$ cat src/rtl/el_cmd_tx_if.sv
// ---------------------------------------------------------------------------
// el_cmd_tx_if -- command handshake between a text producer and el_cmd_tx.
//
// Signals:
//   in_cmd_valid   producer -> tx   command request
//   out_cmd_ready  tx -> producer   command acceptance (transfer on valid&ready)
//   in_cmd_op      producer -> tx   00 put char, 01 goto+put, 10 clear, 11 newline
//   in_cmd_char    producer -> tx   character code for ops 00/01
//   in_cmd_col     producer -> tx   target column for op 01 (0..39)
//   in_cmd_row     producer -> tx   target row for op 01 (0..31)
//   out_cmd_error  tx -> producer   one-cycle pulse on a rejected command
//
// Modports: master (command producer), slave (el_cmd_tx).
// ---------------------------------------------------------------------------
interface el_cmd_tx_if;
  logic       in_cmd_valid;
  logic       out_cmd_ready;
  logic [1:0] in_cmd_op;
  logic [6:0] in_cmd_char;
  logic [5:0] in_cmd_col;
  logic [4:0] in_cmd_row;
  logic       out_cmd_error;

  modport master (
    output in_cmd_valid, in_cmd_op, in_cmd_char, in_cmd_col, in_cmd_row,
    input  out_cmd_ready, out_cmd_error
  );

  modport slave (
    input  in_cmd_valid, in_cmd_op, in_cmd_char, in_cmd_col, in_cmd_row,
    output out_cmd_ready, out_cmd_error
  );
endinterface

$ cat src/rtl/el_cmd_tx.sv
// ---------------------------------------------------------------------------
// el_cmd_tx -- turns text-display commands into 8N1 UART bytes for an
// external display controller.
//
// Parameters:
//   CLKS_PER_BIT  main-clock cycles per UART bit (<= 1023)
//   CLEAR_GUARD   idle cycles enforced after a clear byte (<= 65535)
//
// Ports:
//   in_main_clock  sole clock, rising edge
//   in_reset_n     asynchronous active-low reset
//   cmd            el_cmd_tx_if.slave command handshake
//   out_uart_tx    serial line, idle high
//
// Build option: define EL_CMD_TX_CURSOR_SKIP_EN to drop goto column/row
// bytes that the shadow cursor shows are already in effect.
// ---------------------------------------------------------------------------
module el_cmd_tx #(
  parameter int CLKS_PER_BIT = 231,
  parameter int CLEAR_GUARD  = 4096
) (
  input  logic       in_main_clock,
  input  logic       in_reset_n,
  el_cmd_tx_if.slave cmd,
  output logic       out_uart_tx
);

  typedef enum logic [1:0] {OP_PUT, OP_GOTO, OP_CLEAR, OP_NL} op_e;

  // LOAD (encode + validate) is evaluated combinationally and committed on the
  // accepting edge or the last stop-bit edge, so it costs no cycle: this keeps
  // the one-cycle start latency and back-to-back bytes.
  typedef enum logic [2:0] {S_IDLE, S_START, S_DATA, S_STOP, S_GUARD} state_e;

  localparam logic [9:0]  BIT_LAST   = 10'(CLKS_PER_BIT - 1);
  localparam logic [15:0] GUARD_LAST = 16'(CLEAR_GUARD - 1);

  state_e      r_state;
  logic        r_tx, r_ready, r_err;
  logic [7:0]  r_byte, r_pend0, r_pend1;
  logic [1:0]  r_pend_cnt;
  logic [9:0]  r_bit_cnt;
  logic [2:0]  r_bit_idx;
  logic [15:0] r_guard_cnt;
  logic [5:0]  r_cur_col;
  logic [4:0]  r_cur_row;
  logic        r_cur_valid;

  op_e         w_op;
  logic        w_char_bad, w_reject, w_col_en, w_row_en, w_put;
  logic [7:0]  w_seq0, w_seq1, w_seq2, w_char_byte, w_col_byte, w_row_byte;
  logic [1:0]  w_len;
  logic [5:0]  w_base_col, w_nxt_col;
  logic [4:0]  w_base_row, w_nxt_row;
  logic        w_nxt_valid;

  assign w_op = op_e'(cmd.in_cmd_op);

  // Encode the incoming command into up to three bytes and compute where the
  // controller's cursor will be once it has been processed.
  // NOTE: every output gets a default first so no path leaves a latch.
  always_comb begin
    w_char_byte = {1'b0, cmd.in_cmd_char};
    w_col_byte  = 8'h80 | {2'b00, cmd.in_cmd_col};
    w_row_byte  = 8'hC0 | {3'b000, cmd.in_cmd_row};
    w_char_bad  = (cmd.in_cmd_char == 7'h0A) || (cmd.in_cmd_char == 7'h0D);
    w_reject    = 1'b0;
    w_col_en    = 1'b1;
    w_row_en    = 1'b1;
`ifdef EL_CMD_TX_CURSOR_SKIP_EN
    if (r_cur_valid && (r_cur_col == cmd.in_cmd_col)) w_col_en = 1'b0;
    if (r_cur_valid && (r_cur_row == cmd.in_cmd_row)) w_row_en = 1'b0;
`endif
    w_seq0      = w_char_byte;
    w_seq1      = w_char_byte;
    w_seq2      = w_char_byte;
    w_len       = 2'd1;
    w_base_col  = r_cur_col;
    w_base_row  = r_cur_row;
    w_nxt_col   = r_cur_col;
    w_nxt_row   = r_cur_row;
    w_nxt_valid = r_cur_valid;
    w_put       = 1'b0;

    case (w_op)
      OP_PUT: begin
        w_reject = w_char_bad;
        w_put    = 1'b1;
      end
      OP_GOTO: begin
        // A 5-bit row can never exceed 31, so only the column is range checked.
        w_reject    = w_char_bad || (cmd.in_cmd_col > 6'd39);
        w_base_col  = cmd.in_cmd_col;
        w_base_row  = cmd.in_cmd_row;
        w_nxt_valid = 1'b1;
        w_put       = 1'b1;
        case ({w_col_en, w_row_en})
          2'b11:   begin w_seq0 = w_col_byte; w_seq1 = w_row_byte; w_len = 2'd3; end
          2'b10:   begin w_seq0 = w_col_byte; w_len = 2'd2; end
          2'b01:   begin w_seq0 = w_row_byte; w_len = 2'd2; end
          default: w_len = 2'd1;
        endcase
      end
      OP_CLEAR: begin
        w_seq0      = 8'hFF;
        w_nxt_col   = 6'd0;
        w_nxt_row   = 5'd0;
        w_nxt_valid = 1'b1;
      end
      default: begin  // newline; row wraps 31 -> 0 through 5-bit overflow
        w_seq0    = 8'h0A;
        w_nxt_col = 6'd0;
        w_nxt_row = r_cur_row + 5'd1;
      end
    endcase

    // A printed character advances the cursor, wrapping at column 40.
    if (w_put) begin
      if (w_base_col == 6'd39) begin
        w_nxt_col = 6'd0;
        w_nxt_row = w_base_row + 5'd1;
      end else begin
        w_nxt_col = w_base_col + 6'd1;
        w_nxt_row = w_base_row;
      end
    end
  end

  // NOTE: sequential state uses non-blocking assignments only, so every
  // register sees the pre-edge value of every other register.
  always_ff @(posedge in_main_clock or negedge in_reset_n) begin
    if (!in_reset_n) begin
      r_state     <= S_IDLE;
      r_tx        <= 1'b1;
      r_ready     <= 1'b0;
      r_err       <= 1'b0;
      r_byte      <= 8'h00;
      r_pend0     <= 8'h00;
      r_pend1     <= 8'h00;
      r_pend_cnt  <= 2'd0;
      r_bit_cnt   <= 10'd0;
      r_bit_idx   <= 3'd0;
      r_guard_cnt <= 16'd0;
      r_cur_col   <= 6'd0;
      r_cur_row   <= 5'd0;
      r_cur_valid <= 1'b0;
    end else begin
      r_err <= 1'b0;
      case (r_state)
        S_IDLE: begin
          r_tx <= 1'b1;
          if (!r_ready) begin
            r_ready <= 1'b1;
          end else if (cmd.in_cmd_valid) begin
            if (w_reject) begin
              // Ready simply stays high; the producer may retry at once.
              r_err <= 1'b1;
            end else begin
              r_ready     <= 1'b0;
              r_tx        <= 1'b0;
              r_state     <= S_START;
              r_bit_cnt   <= 10'd0;
              r_byte      <= w_seq0;
              r_pend0     <= w_seq1;
              r_pend1     <= w_seq2;
              r_pend_cnt  <= w_len - 2'd1;
              r_cur_col   <= w_nxt_col;
              r_cur_row   <= w_nxt_row;
              r_cur_valid <= w_nxt_valid;
            end
          end
        end
        S_START: begin
          if (r_bit_cnt == BIT_LAST) begin
            r_bit_cnt <= 10'd0;
            r_bit_idx <= 3'd0;
            r_tx      <= r_byte[0];
            r_state   <= S_DATA;
          end else begin
            r_bit_cnt <= r_bit_cnt + 10'd1;
          end
        end
        S_DATA: begin
          if (r_bit_cnt == BIT_LAST) begin
            r_bit_cnt <= 10'd0;
            if (r_bit_idx == 3'd7) begin
              r_tx    <= 1'b1;
              r_state <= S_STOP;
            end else begin
              r_bit_idx <= r_bit_idx + 3'd1;
              r_tx      <= r_byte[r_bit_idx + 3'd1];
            end
          end else begin
            r_bit_cnt <= r_bit_cnt + 10'd1;
          end
        end
        S_STOP: begin
          if (r_bit_cnt == BIT_LAST) begin
            r_bit_cnt <= 10'd0;
            if (r_pend_cnt != 2'd0) begin
              r_byte     <= r_pend0;
              r_pend0    <= r_pend1;
              r_pend_cnt <= r_pend_cnt - 2'd1;
              r_tx       <= 1'b0;
              r_state    <= S_START;
            end else if ((r_byte == 8'hFF) && (CLEAR_GUARD > 0)) begin
              // The controller needs quiet time to wipe its screen buffer.
              r_guard_cnt <= 16'd0;
              r_state     <= S_GUARD;
            end else begin
              r_ready <= 1'b1;
              r_state <= S_IDLE;
            end
          end else begin
            r_bit_cnt <= r_bit_cnt + 10'd1;
          end
        end
        S_GUARD: begin
          if (r_guard_cnt == GUARD_LAST) begin
            r_guard_cnt <= 16'd0;
            r_ready     <= 1'b1;
            r_state     <= S_IDLE;
          end else begin
            r_guard_cnt <= r_guard_cnt + 16'd1;
          end
        end
        default: begin
          r_tx    <= 1'b1;
          r_state <= S_IDLE;
        end
      endcase
    end
  end

  assign out_uart_tx       = r_tx;
  assign cmd.out_cmd_ready = r_ready;
  assign cmd.out_cmd_error = r_err;

endmodule

$ cat src/flat_wrapper.sv
// flat-port wrapper written by rule: the top's interface ports become plain ports
module el_cmd_tx_flat 
#(
  parameter int CLKS_PER_BIT = 231,
  parameter int CLEAR_GUARD  = 4096
)
  (in_main_clock, in_reset_n, out_uart_tx, cmd_in_cmd_valid, cmd_in_cmd_op, cmd_in_cmd_char, cmd_in_cmd_col, cmd_in_cmd_row, cmd_out_cmd_ready, cmd_out_cmd_error);
  el_cmd_tx_if cmd_i ();
  input  logic in_main_clock;
  input  logic in_reset_n;
  output logic out_uart_tx;
  input wire logic [$bits(cmd_i.in_cmd_valid)-1:0] cmd_in_cmd_valid;
  input wire logic [$bits(cmd_i.in_cmd_op)-1:0] cmd_in_cmd_op;
  input wire logic [$bits(cmd_i.in_cmd_char)-1:0] cmd_in_cmd_char;
  input wire logic [$bits(cmd_i.in_cmd_col)-1:0] cmd_in_cmd_col;
  input wire logic [$bits(cmd_i.in_cmd_row)-1:0] cmd_in_cmd_row;
  output wire logic [$bits(cmd_i.out_cmd_ready)-1:0] cmd_out_cmd_ready;
  output wire logic [$bits(cmd_i.out_cmd_error)-1:0] cmd_out_cmd_error;
  assign cmd_i.in_cmd_valid = cmd_in_cmd_valid;
  assign cmd_i.in_cmd_op = cmd_in_cmd_op;
  assign cmd_i.in_cmd_char = cmd_in_cmd_char;
  assign cmd_i.in_cmd_col = cmd_in_cmd_col;
  assign cmd_i.in_cmd_row = cmd_in_cmd_row;
  assign cmd_out_cmd_ready = cmd_i.out_cmd_ready;
  assign cmd_out_cmd_error = cmd_i.out_cmd_error;
  el_cmd_tx #(.CLKS_PER_BIT(CLKS_PER_BIT), .CLEAR_GUARD(CLEAR_GUARD)) u_core (.in_main_clock(in_main_clock), .in_reset_n(in_reset_n), .cmd(cmd_i), .out_uart_tx(out_uart_tx));
endmodule
$ cat config.mk
export PLATFORM = asap7
export DESIGN_NAME = el_cmd_tx_flat
export DESIGN_NICKNAME = d
export VERILOG_FILES = /design/src/rtl/el_cmd_tx_if.sv /design/src/rtl/el_cmd_tx.sv /design/src/flat_wrapper.sv
export SDC_FILE = /design/constraint.sdc
export NUM_CORES = 1
export LEC_CHECK = 0
export BUFFER_PORTS_ARGS = -buffer_cell BUFx4_ASAP7_75t_R
export CORE_UTILIZATION = 66
export CORNER = WC
export DETAILED_ROUTE_END_ITERATION = 16
export PLACE_DENSITY = 0.87
export SETUP_SLACK_MARGIN = 5.0
export SKIP_CTS_REPAIR_TIMING = 1
export SYNTH_ARGS = -nofsm -noshare
export SYNTH_HDL_FRONTEND = slang
export SYNTH_SLANG_ARGS = --single-unit
$ cat constraint.sdc
# times in ps, capacitances in fF
create_clock -name in_main_clock -period 1460 [get_ports in_main_clock]
set_clock_uncertainty 15 [all_clocks]
set_input_delay 219 -clock in_main_clock [delete_from_list [all_inputs] [get_ports in_main_clock]]
set_output_delay 219 -clock in_main_clock [all_outputs]
set_load 2 [all_outputs]
Word-level counts from Yosys, hierarchy flattened
Cells that the tools add are included.
{"block": "op_classes", "shift": 0, "bitwise": 2, "mux": 66, "reduce_logical": 19, "add_sub_neg": 5, "div_mod_pow": 0, "order_cmp": 2, "eq_ne": 25, "n_mul": 0}
{"operator": "two-way mux 8 bit", "count": 11}
{"operator": "two-way mux 16 bit", "count": 4}
{"operator": "two-way mux 10 bit", "count": 4}
{"operator": "two-way mux 3 bit", "count": 13}
{"operator": "case mux 16 bit (2 select lines)", "count": 1}
{"operator": "case mux 8 bit (2 select lines)", "count": 2}
{"operator": "case mux 8 bit (3 select lines)", "count": 1}
{"operator": "case mux 10 bit (2 select lines)", "count": 1}
{"operator": "adder 16 x 1 -> 16 bit, second input constant", "count": 1}
{"operator": "equality test 16 x 12 -> 1 bit, second input constant", "count": 1}
{"operator": "two-way mux 1 bit", "count": 16}
{"operator": "!= test 2 x 1 -> 1 bit, second input constant", "count": 8}
{"operator": "AND reduction 4 bit", "count": 4}
{"operator": "case mux 3 bit (5 select lines)", "count": 1}
{"operator": "equality test 7 x 4 -> 1 bit, second input constant", "count": 2}
{"operator": "two-way mux 2 bit", "count": 6}
{"operator": "adder 10 x 1 -> 10 bit, second input constant", "count": 1}
{"operator": "equality test 10 x 8 -> 1 bit, second input constant", "count": 1}
{"operator": "!= test 2 bit, second input constant", "count": 5}
{"operator": "AND reduction 5 bit", "count": 2}
{"operator": "nonzero test 2 bit", "count": 5}
{"operator": "equality test 8 bit, second input constant", "count": 1}
{"operator": "AND reduction 8 bit", "count": 1}
{"operator": "equality test 3 x 2 -> 1 bit, second input constant", "count": 2}
{"operator": "21 further kinds", "count": 25}
{"block": "word_totals", "ram_bits": 0, "n_memories": 0, "elab_cells": 130, "out_inout_bits": 3, "input_bits": 23, "mem_bits_ro": 0, "latchBits": 0, "regBits": 60}

Logic depth before layout (Yosys ltp)
{"block": "depth", "depth_word": 8, "ltp_mapped": 9, "mapped_depth_nobuf": 6}

Worst setup path before layout
Ideal clock, no wire load.
{"block": "synth_path", "path_kind": "input -> register", "startpoint": "input cmd_in_cmd_op[1]", "endpoint": "register u_core.r_byte[6]", "slack_ps": 852.8, "t_required_ps": 1410.3, "arrival_ps": 557.5, "n_path_buf": 2, "path_stages": 7, "setup_ps": 34.7, "path_cell_list": "BUFx2 -> OR5x1 -> AO21x1 -> NAND3x1 -> BUFx2 -> AO211x2 -> OA21x2"}
{"block": "synth_via", "elab_chain_len": 6, "word_cells_on_any_way": 11, "cone_classes": "eq/ne: 3; mux: 6; reduce/logical: 2"}
{"item": "start, declared", "line": "flat_wrapper.sv:13", "rtl": "input wire logic [$bits(cmd_i.in_cmd_op)-1:0] cmd_in_cmd_op;"}
{"item": "equality test 2 bit (tied with other cells)"}
{"item": "case mux 8 bit (3 select lines)", "line": "el_cmd_tx.sv:85", "rtl": "case (w_op)"}
{"item": "two-way mux 8 bit", "line": "el_cmd_tx.sv:155", "rtl": "if (w_reject) begin"}
{"item": "two-way mux 8 bit", "line": "el_cmd_tx.sv:154", "rtl": "end else if (cmd.in_cmd_valid) begin"}
{"item": "two-way mux 8 bit", "line": "el_cmd_tx.sv:152", "rtl": "if (!r_ready) begin"}
{"item": "case mux 8 bit (2 select lines)", "line": "el_cmd_tx.sv:149", "rtl": "case (r_state)"}
{"item": "end signal, assigned", "line": "el_cmd_tx.sv:163", "rtl": "r_byte <= w_seq0;"}
{"item": "end signal, assigned", "line": "el_cmd_tx.sv:201", "rtl": "r_byte <= r_pend0;"}
{"item": "end, declared", "line": "el_cmd_tx.sv:40", "rtl": "logic [7:0] r_byte, r_pend0, r_pend1;"}
Several ways; a longest one is shown, not always the timed one. The select of a mux whose other input is x is not followed.
A chain may end at the register's enable or synchronous reset.

Final worst setup path
{"block": "layout_path", "startpoint": "register u_core.r_state[0]", "endpoint": "register u_core.r_byte[0]"}
{"block": "layout_via", "elab_chain_len": 3, "word_cells_on_any_way": 10, "cone_classes": "eq/ne: 6; mux: 1; reduce/logical: 3"}
{"item": "start, declared", "line": "el_cmd_tx.sv:38", "rtl": "state_e r_state;"}
{"item": "start signal, assigned", "line": "el_cmd_tx.sv:133", "rtl": "r_state <= S_IDLE;"}
{"item": "start signal, assigned", "line": "el_cmd_tx.sv:161", "rtl": "r_state <= S_START;"}
{"item": "start signal, assigned", "line": "el_cmd_tx.sv:178", "rtl": "r_state <= S_DATA;"}
{"item": "equality test 3 x 2 -> 1 bit or logical NOT 3 bit (tied branches)", "line": "el_cmd_tx.sv:149"}
{"item": "!= test 2 x 1 -> 1 bit (no source line) (tied with other cells)"}
{"item": "AND reduction 6 bit (no source line)"}
Several ways; a longest one is shown, not always the timed one.

==> run_results.csv <==
group,metric,value,unit
floorplanning,rows,34,
placed_design,portBuffers,25,
floorplanning,die_area,129,sq um
cells_and_area,fin_area,64.1,sq um
setup_path,path_cells,"NOR2x1 > NAND2x1 > OAI21x1 > AOI21x1 > OA21x2",
clocking,clk_path_buf_depth,2,
synthesis,synth_cell_types,35,
drt,wirelength,1060,um
timing,worst_slew_pin_slew,252,ps
clocking,h-tree-depth,3,
timing,hold_violations,0,
timing,fin_crit,710,ps
placed_design,placed_area,62.7,sq um
timing,fmax,1410,MHz
timing,relSlewSlack,0.212,
drt,drc,0,
clocking,numCtsBuffers,9,
power,irDropWorstVdd,0.335,mV
power,powerDensity,836,mW/mm^2
floorplanning,ios,26,
drt,vias,4249,
run_status,status,"complete, no violations",
synthesis,synth_warnings,1,
setup_path,cp_max_fo,19,
timing,timing.final.crit_share,0.487,
setup_path,crit_arrival,760,ps
clocking,root_buffer,"BUFx2",
drt,via_per_inst,7.55,
grt,grt_max_degree,61,
floorplanning,die_h,11.4,um
synthesis,ys_top_cells_by_area,"DFFASRHQNx1 39%, AO21x1 5.9%, OAI21x1 5.6%",
clocking,cts_sinks,60,
placed_design,dp_hpwl,782,um
drt,first_iter_violations,162,
cells_and_area,drive_gt1_frac,0.244,
clocking,clk_pin_slew,43,ps
setup_path,start_kind,"flop",
grt,grt_overflow,0,
cells_and_area,area_growth,10.4,%
placed_design,place_congestion,0.538,
synthesis,synth_top_area_cell,"DFFASRHQNx1",
grt,grt_usage,0.109,
timing,report.final.setup_viol,0,
synthesis,avgSynthCellArea,0.136,sq um
synthesis,ys_ff_latch,60,
drt,routedWlPerCell,1.88,um
floorplanning,core,85.8,sq um
drt,firstDrtPassIters,4,
power,power,53.6,uW
synthesis,netlist_instances,426,
floorplanning,die_w,11.4,um
setup_path,max_stage_delay,158,ps
grt,grt_pass1_wl,1790,um
setup_path,worstSetupEndpointType,"flop",
cells_and_area,n_antenna_cell,0,
synthesis,synth-seq-area-share,0.392,
timing,tns,0,ps
cells_and_area,final_nets,515,
worst_hold_path,hold_class,"flop to flop",
power,p_leak,710,nW
setup_path,criticalPathCategory,"flop to flop",
run,max_cap_viol_count,0,
timing,rsz0062_at_grt,"false",
cells_and_area,fillers,437,
setup_path,cpMaxStageDelayCell,"AOI21x1",
clocking,tritoncts,"built",
timing,drv_slew,0,
setup_path,cp.required,1509,ps
drt,postRouteAntennaNets,0,
clocking,clkLatencyLatePin,93,ps
grt,grt_pass1_vias,3912,
floorplanning,start_util,0.677,
synthesis,synth_top_area_share,0.392,
synthesis,syn_area,58.0,sq um
-- through the flow --
stage / worst slack [ps] / utilization / hold slack [ps] / instances
after CTS: 762 / 0.747 / 66.6 / 563
after global routing: 725 / 0.747 / 69.9 / 563
final: 750 / 0.747 / 67.3 / 563
after global placement: 726 / 0.732 / 65.8 / 549
after detailed placement: 715 / 0.732 / 67.7 / 549
after floorplan: 853 / - / 62.5 / 485
-- power by group --
part           internal (mW)  total, mW  switching, mW
registers             0.0242     0.0243              0
clock network         0.0110     0.0240         0.0130
logic                0.00166    0.00523        0.00301
-- worst max-delay path: cells and delay by family (launching register included) --
family | cells | cell delay, ps
and+or+nand+nor | 2 | 172
AOI/OAI and AO/OA | 3 | 340
DFF | 1 | 148
-- final timing paths --
kind	from	end	slack (ps)	cells past startpoint
worst max-delay path	u_core.r_state[0]	u_core.r_byte[0]	750	5
worst min-delay path	u_core.r_pend1[0]	u_core.r_pend1[0]	67	1
worst max register to register	u_core.r_state[0]	u_core.r_byte[0]	750	5
worst min register to register	u_core.r_pend1[0]	u_core.r_pend1[0]	67	1
max in group asynchronous	in_reset_n	u_core.out_uart_tx	1171	1
min in group asynchronous	in_reset_n	u_core.r_pend1[2]	141	1
-- per-layer routing --
metal | track usage | routed length, um | share of wire
M2 | 0.261 | 365 | 0.34
M3 | 0.215 | 529 | 0.50
M4 | 0.0284 | 136 | 0.13
M5 | 0.0308 | 31 | 0.029
M6 | 0 | 0 | 0
M7 | 0 | 0 | 0
-- area by class of cell --
class                   count  area (sq um)  area share
clock inverters             1        0.0875     0.00137
multi-input cells         291          30.9       0.482
well taps                  68          1.98      0.0309
flip-flops and latches     60          22.7       0.355
repair buffers             25          2.55      0.0398
clock buffers              13          1.25      0.0196
tie cells                  60          2.62      0.0410
inverters                  45          1.97      0.0307
-- cells in the mapped netlist --
master,number
DFFASRHQNx1,60
XOR2x2,4
BUFx5,2
AO32x1,5
AOI211x1,1
NAND2x1,36
INVx1,45
OR3x1,17
BUFx6f,3
AND5x1,4
OA31x2,1
OR2x6,1
AND4x2,2
AND2x6,1
AO21x1,39
AOI221x1,1
OR4x2,4
NOR2x1,10
AND4x1,5
OAI21x1,28
NAND3x1,1
XNOR2x2,1
BUFx2,24
OA21x2,20
AO221x1,11
TIEHIx1,1
AOI21x1,9
OR2x2,10
AO211x2,9
OR2x4,1
OR5x1,3
OA211x2,12
AND3x1,28
AND2x2,16
OR4x1,11
-- flip-flops by register name (all words and copies together), names as in the netlist --
name                      flops
u_core.r_pend0                8
u_core.r_byte                 8
u_core.r_bit_cnt             10
u_core.out_uart_tx            1
u_core.cmd.out_cmd_ready      1
u_core.r_pend1                7
u_core.r_bit_idx              3
u_core.r_pend_cnt             2
u_core.r_state                3
u_core.r_guard_cnt           16
u_core.cmd.out_cmd_error      1
-- cell families (layout without fill, tap and decap cells) --
group / after synthesis / count (layout) / share of synthesized area
xor+xnor: 5 / 5 / 0.0138
compound gates: 136 / 136 / 0.277
other cells: 1 / 60 / 0.000754
flops: 60 / 60 / 0.392
simple gates: 150 / 150 / 0.241
buf+inv: 74 / 84 / 0.0756
-- cells in the final DEF, fill, tap and decap left out, types with 2 or more instances in the layout --
cell type	count
DFFASRHQNx1	60
TIEHIx1	60
INVx1	45
AO21x1	39
NAND2x1	36
OAI21x1	28
AND3x1	28
BUFx4	25
OA21x2	20
OR3x1	17
AND2x2	16
OA211x2	12
OR4x1	11
AO221x1	11
OR2x2	10
NOR2x1	10
BUFx2	10
AOI21x1	9
AO211x2	9
AND4x1	5
AO32x1	5
AND5x1	4
OR4x2	4
XOR2x2	4
OR5x1	3
BUFx8	3
AND4x2	2
Note: power is estimated with default switching activity, not from simulation.
